## src/rtl/param_seq_alu.sv

```systemverilog
// Multi-cycle unsigned ALU: operands arrive serially (A then B), MUL is a
// W-step shift-add; done pulses for one cycle while result/overflow update.
module param_seq_alu #(
    parameter int DATA_WIDTH = 8
) (
    input  logic                  clk,
    input  logic                  reset_n,
    input  logic                  opcode_valid,
    input  logic [2:0]            opcode,
    input  logic [DATA_WIDTH-1:0] data,
    output logic                  done,
    output logic [DATA_WIDTH-1:0] result,
    output logic                  overflow,
    output logic                  busy,
    output logic [2:0]            dbg_state
);
    localparam int W  = DATA_WIDTH;
    localparam int CW = $clog2(W + 1);

    localparam logic [2:0] OP_ADD = 3'b000;
    localparam logic [2:0] OP_SUB = 3'b001;
    localparam logic [2:0] OP_AND = 3'b010;
    localparam logic [2:0] OP_OR  = 3'b011;
    localparam logic [2:0] OP_XOR = 3'b100;
    localparam logic [2:0] OP_SHL = 3'b101;
    localparam logic [2:0] OP_MUL = 3'b110;

    typedef enum logic [2:0] {IDLE, LOAD_B, EXEC, MUL, DONE} state_t;

    state_t          state;
    logic [2:0]      op;
    logic [W-1:0]    a;
    logic [W-1:0]    b;
    logic [2*W-1:0]  prod;
    logic [CW-1:0]   cnt;

    logic [W-1:0]    alu_res;
    logic            alu_ov;
    logic [W:0]      sum;
    logic [2*W-1:0]  shl_wide;
    logic [2*W-1:0]  mul_next;

    assign dbg_state = state;

    // Single-cycle operations; opcode 111 falls to the default error result.
    always_comb begin
        alu_res  = '0;
        alu_ov   = 1'b0;
        sum      = '0;
        shl_wide = '0;
        case (op)
            OP_ADD: begin
                sum     = {1'b0, a} + {1'b0, b};
                alu_res = sum[W-1:0];
                alu_ov  = sum[W];
            end
            OP_SUB: begin
                alu_res = a - b;
                alu_ov  = (a < b);
            end
            OP_AND: alu_res = a & b;
            OP_OR:  alu_res = a | b;
            OP_XOR: alu_res = a ^ b;
            OP_SHL: begin
                // Shifts of W or more lose every bit of A.
                if ({1'b0, b} >= (W + 1)'(W)) begin
                    alu_ov = |a;
                end else begin
                    shl_wide = {{W{1'b0}}, a} << b;
                    alu_res  = shl_wide[W-1:0];
                    alu_ov   = |shl_wide[2*W-1:W];
                end
            end
            OP_MUL: alu_res = '0;
            default: alu_ov = 1'b1;
        endcase
    end

    // MSB-first shift-add: B is consumed from its top bit, one bit per step.
    assign mul_next = {prod[2*W-2:0], 1'b0} + (b[W-1] ? {{W{1'b0}}, a} : '0);

    always_ff @(posedge clk) begin
        if (!reset_n) begin
            state    <= IDLE;
            op       <= '0;
            a        <= '0;
            b        <= '0;
            prod     <= '0;
            cnt      <= '0;
            result   <= '0;
            overflow <= 1'b0;
            done     <= 1'b0;
            busy     <= 1'b0;
        end else begin
            case (state)
                IDLE: begin
                    if (opcode_valid) begin
                        op    <= opcode;
                        a     <= data;
                        busy  <= 1'b1;
                        state <= LOAD_B;
                    end
                end
                LOAD_B: begin
                    b     <= data;
                    state <= EXEC;
                end
                EXEC: begin
                    if (op == OP_MUL) begin
                        prod  <= '0;
                        cnt   <= CW'(W);
                        state <= MUL;
                    end else begin
                        result   <= alu_res;
                        overflow <= alu_ov;
                        done     <= 1'b1;
                        state    <= DONE;
                    end
                end
                MUL: begin
                    prod <= mul_next;
                    b    <= {b[W-2:0], 1'b0};
                    cnt  <= cnt - 1'b1;
                    if (cnt == CW'(1)) begin
                        result   <= mul_next[W-1:0];
                        overflow <= |mul_next[2*W-1:W];
                        done     <= 1'b1;
                        state    <= DONE;
                    end
                end
                DONE: begin
                    done  <= 1'b0;
                    busy  <= 1'b0;
                    state <= IDLE;
                end
                default: begin
                    done  <= 1'b0;
                    busy  <= 1'b0;
                    state <= IDLE;
                end
            endcase
        end
    end
endmodule

```

## config.mk

```make
export PLATFORM = asap7
export DESIGN_NAME = param_seq_alu
export DESIGN_NICKNAME = d
export VERILOG_FILES = /design/src/rtl/param_seq_alu.sv
export SDC_FILE = /design/constraint.sdc
export NUM_CORES = 1
export LEC_CHECK = 0
export BUFFER_PORTS_ARGS = -buffer_cell BUFx3_ASAP7_75t_R
export CORE_MARGIN = 1
export CORE_UTILIZATION = 35
export CORNER = TC
export DETAILED_ROUTE_END_ITERATION = 12
export GPL_ROUTABILITY_DRIVEN = 1
export PLACE_DENSITY = 0.56
export SYNTH_ARGS = -nofsm -noshare
export SYNTH_HDL_FRONTEND = slang
export SYNTH_SLANG_ARGS = --single-unit
```

## constraint.sdc

```tcl
# times in ps, capacitances in fF
create_clock -name clk -period 1090 [get_ports clk]
set_input_delay 218 -clock clk [delete_from_list [all_inputs] [get_ports clk]]
set_output_delay 218 -clock clk [all_outputs]
set_load 1 [all_outputs]
```

==> flow_summary.toml, run 1 <==
[status]
status = "complete, no violations"

[power_and_ir_drop]
p_leak_nw = 61.68
max-vdd-ir-drop_mv = 1.261
p_total_mw = 0.2332
power_density_mw_per_mm2 = 3561

[detailed_routing]
via_per_inst = 7.876
dr_total_vias = 4891
ant_nets = 0
finalWirelength_um = 1508
drtIter0Drc = 130
avgRoutedWirePerCell_um = 2.428
drc = 0
first_pass_iters = 4

[logic_synthesis]
synth-async-reset-ratio_pct = 0
ys_ff_latch = 52
ys_types = 40
synth_cells = 530
synth_ff_type = "DFFHQNx1"
synth_warnings = 1
syn_nets = 551
syn_area_per_cell_um2 = 0.1170
synth_area_um2 = 61.99
ys_seq_area_share_pct = 24.46

[finish]
fin_nets = 545
fillers = 876
multi_input_area_um2 = 40.97
drive_above_1_share_pct = 38.86
final_util_pct = 38.19
final_common_cell = "AO21x1"
num_antenna_cells = 0
stdcell_count = 621
syn_to_final_growth_pct = 5.621
layout_common_cells = "AO21x1 (57), INVx1 (53), DFFHQNx1 (52)"
seqCellArea_um2 = 15.16

[setup_path]
crit_path_start_kind = "register"
cp-end-kind = "register"
arrival_ps = 588
setup.worst_path.start = "b[0]"
endpoint = "result[6]"
reg2reg_depth = 13
regToRegStartpoint = "b[0]"
worstPathRequired_ps = 1154
crit_path_max_incr_delay_ps = 121
cp.buffers_inverters = 1
critPathTopFamily = "compound AO/OA/AOI/OAI gates"
path_depth = 13
cp_max_fo = 20
cpMaxStageDelayCell = "DFFHQNx1"
crit_type = "reg2reg"
path_cells = "NOR2x1 -> FAx1 -> INVx1 -> AO21x1 -> AO21x1 -> FAx1 -> FAx1 -> AO32x1 -> AO22x1 -> AO221x1 -> AO21x1 -> AO21x1 -> OA21x2"
cp_common_cell = "AO21x1"
r2r-end = "result[6]"
worst-r2r-setup-slack_ps = 566

[die]
die_area_um2 = 234.3
initial_core_util_pct = 36.16
die_w_um = 15.31
rows = 48
core_area_um2 = 171.5
ios = 28
die_y_um = 15.31

[grt]
first_global_vias = 4213
grt_pass1_wl_um = 2301
grt_overflow = 0
grt_max_degree = 54
grt_usage_pct = 7.895

[cts]
cts_buffers = 5
h-tree-depth = 2
cts.clk_slew.worst_paths_ps = 33
cts_tree = "built"
cts_root_buffer = "BUFx4"
clkLatencyLatePin_ps = 63
cts_num_sinks = 52
post_cts_resized = 0
ctsHoldBuffers = 0
postCtsSetupBuffers = 0
cts.path.max_buffers = 2

[sta]
relSlewSlack_pct = 38.98
worst_pin_slew_ps = 195.3
clock_skew_ps = 4.917
hold_viol_final = 0
post-route-period-util_pct = 48.11
grt_setup_unrepaired = "false"
fmax_mhz = 1907
setup_violations = 0
min_period_ps = 524.4
setup_tns_ps = 0
slew_violations = 0

[hold_path]
min_path_type = "reg2reg"

[placed_design]
dp.final_hpwl_um = 1114
dp_cells = 613
gp_congestion = 0.5982
port_buffers = 27

[run]
drv_cap = 0
==> synthesized netlist by cell type, types with 3 or more instances <==
master / n / area [um2]
AND4x1: 11 / 1.123
NAND2x1: 27 / 2.362
AO22x1: 5 / 0.6561
INVx2: 4 / 0.2333
AO21x1: 57 / 4.986
NOR2x1: 20 / 1.750
BUFx2: 32 / 2.333
AOI21x1: 3 / 0.3499
MAJx2: 14 / 1.837
OR3x1: 15 / 1.312
AO32x1: 8 / 0.9331
AND2x2: 36 / 3.149
AO222x2: 3 / 0.5249
AND3x1: 23 / 2.012
OR4x1: 5 / 0.5103
XNOR2x2: 13 / 2.085
BUFx3: 5 / 0.4374
DFFHQNx1: 52 / 15.16
XOR2x2: 9 / 1.443
OAI21x1: 12 / 1.400
BUFx6f: 3 / 0.4374
AO221x1: 12 / 1.750
OA21x2: 38 / 3.878
INVx1: 53 / 2.318
OR2x2: 9 / 0.7873
OA211x2: 35 / 4.082
FAx1: 7 / 1.429
AOI22x1: 3 / 0.4374
==> metrics by stage <==
step,hold slack [ps],cell area (um2),setup WS (ps)
final,65.89,65.48,565.6
after global routing,69.49,65.48,545.0
after CTS,66.18,65.48,570.8
after detailed placement,66.70,63.95,572.3
after global placement,66.50,63.95,578.0
after floorplan,64.63,61.99,635.8
==> metal layers <==
metal	up-vias	routed length (um)	track usage (%)
M3	269	737	15.72
M2	2744	615	18.86
M7	-	0	0
M5	0	27	1.619
M4	31	128	2.052
M6	0	0	0
M1	1847	-	-
==> kinds of logic after synthesis <==
kind of cell    share of synthesized area, %
compound gates                         32.27
simple gates                           22.34
buf+inv                                9.454
flops                                  24.46
xor+xnor                               5.974
fa+ha+maj                              5.503
==> final cells by class <==
cell class | instances | share of cell area (%)
inverters | 58 | 4.053
repair buffers | 27 | 3.607
multi-input cells | 380 | 62.57
well taps | 96 | 4.275
clock buffers | 7 | 2.115
flip-flops and latches | 52 | 23.16
clock inverters | 1 | 0.2227
==> power breakdown <==
| part | internal [mW] | switching [mW] | total, mW | leakage (nW) |
|---|---|---|---|---|
| clock network | 0.0274 | 0.0216 | 0.0490 | 2.23 |
| registers | 0.0659 | 0.0173 | 0.0832 | 11.6 |
| logic | 0.0548 | 0.0461 | 0.101 | 47.9 |
| total | 0.148 | 0.0849 | 0.233 | 61.7 |
==> how the worst min path moves through the flow <==
stage,start,end,depth (start not counted)
2_1_floorplan,done,done,2
3_3_place_gp,done,done,2
3_5_place_dp,done,done,2
4_1_cts,done,done,2
5_1_grt,done,done,2
6_report,done,done,2
==> tightest hold or removal path, delay by kind of cell, from the launching register on <==
| family | cells | cell delay, ps |
|---|---|---|
| compound gates | 1 | 10 |
| flops | 1 | 59 |
| simple gates | 1 | 17 |
==> sequential cells by signal, indices dropped and copies added, names as in the netlist <==
signal / flops
b: 8
result: 8
overflow: 1
op: 3
cnt: 4
busy: 1
done: 1
dbg_state: 3
prod: 15
a: 8
No activity file was read; power rests on OpenSTA's default activity.
==> inputs of run 2 (changes only) <==
- PLACE_DENSITY: 0.56 -> 0.58
- clock period: 1090 -> 460 ps (I/O delays scaled with it)
==> flow_summary.toml, run 2 (synthesis gave the netlist of run 1 again) <==
[status]
status = "complete, no violations"

[power_and_ir_drop]
max-vdd-ir-drop_mv = 1.956
clockPowerShare_pct = 17.6
p_comb_share_pct = 50.7
p_leak_nw = 64.35
power_density_mw_per_mm2 = 8072
p_total_mw = 0.5422
swShare_pct = 37.44
seq_power_share_pct = 31.8
p_sw_mw = 0.2030
p_int_mw = 0.3391

[finish]
final_common_cell = "AO21x1"
stdcell_count = 642
final_util_pct = 39.18
largest_register_ffs = 15
num_antenna_cells = 0
fin_nets = 566
top_register = "prod"
drive_above_1_share_pct = 41.21
layout_common_cells = "AO21x1 (57), INVx1 (53), DFFHQNx1 (52)"
syn_to_final_growth_pct = 8.349

[placed_design]
dp.final_hpwl_um = 1129
port_buffers = 27
gp_congestion = 0.6084
dp_cells = 634

[sta]
clock_skew_ps = 5.734
fmax_mhz = 2272
holdWs_ps = 53.64
worst_pin_slew_ps = 121.8
setup_tns_ps = 0
hold_viol_final = 0
relSlewSlack_pct = 61.94
grt_setup_unrepaired = "false"
min_period_ps = 440.1
setup_violations = 0
post-route-period-util_pct = 95.68
slew_violations = 0

[cts]
cts_tree = "built"
h-tree-depth = 2
ctsHoldBuffers = 0
cts_buffers = 5
cts.path.max_buffers = 2
postCtsSetupBuffers = 0
cts_num_sinks = 52
post_cts_resized = 0
cts.clk_slew.worst_paths_ps = 34
clkLatencyLatePin_ps = 64
cts_root_buffer = "BUFx4"

[setup_path]
cp.buffers_inverters = 3
critPathTopFamily = "simple AND/OR/NAND/NOR gates"
crit_type = "reg2reg"
cp_common_cell = "INVx1"
cp_max_fo = 19
cpMaxStageDelayCell = "DFFHQNx1"
arrival_ps = 503
path_cells = "BUFx3 -> INVx1 -> AND2x2 -> FAx1 -> INVx1 -> MAJx2 -> AO221x1 -> AND5x1 -> OR4x1 -> OR5x1 -> OA211x2 -> OA21x2"
cp-end-kind = "register"
worstPathRequired_ps = 522
crit_path_max_incr_delay_ps = 62
crit_path_start_kind = "register"

[grt]
grt_usage_pct = 7.931
grt_overflow = 0
grt_max_degree = 54
grt_pass1_wl_um = 2333
first_global_vias = 4330

[detailed_routing]
finalWirelength_um = 1504
ant_nets = 0
first_pass_iters = 3
routed-wl-m3_um = 718
dr_total_vias = 4937
drtIter0Drc = 120
via_per_inst = 7.690
wl_m2_um = 636
avgRoutedWirePerCell_um = 2.343
maxUsedRoutingLayer = "M5"
drc = 0
m4_length_um = 127

[hold_path]
min_path_type = "in2reg"

[die]
die_w_um = 15.31
initial_core_util_pct = 36.16
core_area_um2 = 171.5
rows = 48
die_y_um = 15.31
die_area_um2 = 234.3
ios = 28

[run]
drv_cap = 0
run 2: final cells by class:
| class | count | area [um2] |
|---|---|---|
| multi-input cells | 380 | 40.97 |
| clock buffers | 6 | 0.9477 |
| flip-flops and latches | 52 | 15.16 |
| repair buffers | 48 | 4.199 |
| well taps | 96 | 2.799 |
| inverters | 58 | 2.654 |
| fillers | 867 | 104.3 |
| clock inverters | 2 | 0.4374 |
run 2: worst paths after layout:
path	startpoint	to	slack [ps]	cells past startpoint
worst min register to register	done	done	66	2
worst max-delay path	b[0]	overflow	20	12
worst max register to register	b[0]	overflow	20	12
worst min-delay path	data[3]	a[3]	54	2
run 2: worst register-to-register path: stages, from the launching register on:
cell      delay [ps]
DFFHQNx1          62
BUFx3             40
INVx1             25
AND2x2            28
FAx1              21
INVx1             22
MAJx2             34
AO221x1           37
AND5x1            28
OR4x1             36
OR5x1             45
OA211x2           36
OA21x2            24
run 2: per-layer routing:
layer	up-vias	GRT usage [%]
M5	0	1.495
M7	-	0
M4	21	1.762
M2	2729	19.97
M6	0	0
M1	1891	-
M3	296	15.28
run 2: per-stage QoR:
step           setup slack [ps]  instance area, um2
2_1_floorplan             5.803               61.99
3_3_place_gp              34.03               65.79
3_5_place_dp              29.06               65.79
4_1_cts                   23.75               67.17
5_1_grt                   8.068               67.17
6_report                  19.86               67.17
run 2: power groups by stage:
stage                     registers, mW  logic [mW]  clock network, mW
after floorplan                   0.173       0.239                  0
after detailed placement          0.178       0.273                  0
final                             0.172       0.275             0.0953
after CTS                         0.172       0.274             0.0967
after global placement            0.178       0.272                  0
after global routing              0.173       0.286              0.101
==> inputs of run 3 (changes only) <==
- PLACE_DENSITY: 0.58 -> 0.64
==> flow_summary.toml, run 3 (synthesis gave the netlist of run 1 again) <==
[status]
status = "complete, no violations"

[finish]
syn_to_final_growth_pct = 7.832
fin_nets = 569
top_register = "prod"
layout_common_cells = "AO21x1 (57), INVx1 (53), DFFHQNx1 (52)"
drive_above_1_share_pct = 41.53
num_antenna_cells = 0
final_util_pct = 38.99
largest_register_ffs = 15
final_common_cell = "AO21x1"

[detailed_routing]
dr_total_vias = 5068
avgRoutedWirePerCell_um = 2.295
finalWirelength_um = 1480
via_per_inst = 7.857
ant_nets = 0
first_pass_iters = 6
drc = 0
drtIter0Drc = 122

[placed_design]
dp.final_hpwl_um = 1119
gp_congestion = 0.6383
port_buffers = 27

[sta]
holdWs_ps = 55.97
min_period_ps = 433.2
fmax_mhz = 2309
hold_viol_final = 0
setup_violations = 0
post-route-period-util_pct = 94.17
relSlewSlack_pct = 61.43
slew_violations = 0
grt_setup_unrepaired = "false"
setup_tns_ps = 0
worst_pin_slew_ps = 123.4
clock_skew_ps = 4.974

[setup_path]
regToRegStartpoint = "b[0]"
setup.worst_path.start = "b[0]"
worst-r2r-setup-slack_ps = 27
worstPathRequired_ps = 524
crit_path_max_incr_delay_ps = 66
cp.buffers_inverters = 1
cp_common_cell = "AO21x1"
path_depth = 12
path_cells = "NOR2x1 -> FAx1 -> INVx1 -> AO21x1 -> AO21x1 -> FAx1 -> FAx1 -> AO21x1 -> AO222x2 -> AO221x1 -> AO21x1 -> OA21x2"
r2r-end = "result[5]"
crit_path_start_kind = "register"
arrival_ps = 497
cp-end-kind = "register"
cpMaxStageDelayCell = "DFFHQNx1"
reg2reg_depth = 12
crit_type = "reg2reg"
cp_max_fo = 3
critPathTopFamily = "compound AO/OA/AOI/OAI gates"
endpoint = "result[5]"

[die]
die_w_um = 15.31
ios = 28
die_area_um2 = 234.3
core_area_um2 = 171.5
rows = 48
initial_core_util_pct = 36.16
die_y_um = 15.31

[hold_path]
min_path_type = "in2reg"

[cts]
cts_root_buffer = "BUFx4"
cts.clk_slew.worst_paths_ps = 31
clkLatencyLatePin_ps = 62
postCtsSetupBuffers = 0
cts.path.max_buffers = 2
cts_buffers = 5
post_cts_resized = 0
cts_tree = "built"
ctsHoldBuffers = 0
h-tree-depth = 2
cts_num_sinks = 52

[power_and_ir_drop]
p_comb_share_pct = 52.9
seq_power_share_pct = 33.0
max-vdd-ir-drop_mv = 1.793
clockPowerShare_pct = 14.1
power_density_mw_per_mm2 = 7805
swShare_pct = 38.29
p_total_mw = 0.5218
p_int_mw = 0.3219
p_leak_nw = 64.17
p_sw_mw = 0.1998

[run]
drv_cap = 0

[grt]
grt_overflow = 0
first_global_vias = 4414
grt_usage_pct = 7.735
grt_pass1_wl_um = 2292
grt_max_degree = 54
==> run 3: power groups by stage <==
stage	clock, mW	combinational, mW	sequential [mW]
after global routing	0.0771	0.287	0.173
after global placement	0	0.272	0.178
after detailed placement	0	0.274	0.178
after CTS	0.0743	0.274	0.172
after floorplan	0	0.239	0.173
final	0.0736	0.276	0.172
==> run 3: worst min path at each step <==
stage / slack [ps] / cells after the start / to / startpoint
floorplan: 65 / 2 / done / done
global placement: 66 / 2 / done / done
detailed placement: 66 / 2 / done / done
CTS: 56 / 2 / op[0] / opcode[0]
global route: 53 / 2 / op[0] / opcode[0]
finish: 56 / 2 / op[0] / opcode[0]
==> run 3: cell type report <==
cell class,count,area [um2]
clock buffers,6,0.6269
clock inverters,2,0.1750
fillers,844,104.6
inverters,58,2.654
multi-input cells,380,40.97
flip-flops and latches,52,15.16
well taps,96,2.799
repair buffers,51,4.461
==> run 3: metrics by stage <==
step                cells  setup slack, ps  cell area (um2)
CTS                   645            30.93            66.85
detailed placement    637            33.70            66.05
finish                645            26.83            66.85
global route          645            13.36            66.85
global placement      637            40.74            66.05
floorplan             530            5.803            61.99
==> run 3: routing by layer <==
metal	vias up	track usage [%]	wire, um
M1	1897	-	-
M2	2795	18.04	563
M3	353	15.92	737
M4	23	2.189	159
M5	0	1.228	19
M6	0	0	0
M7	-	0	0
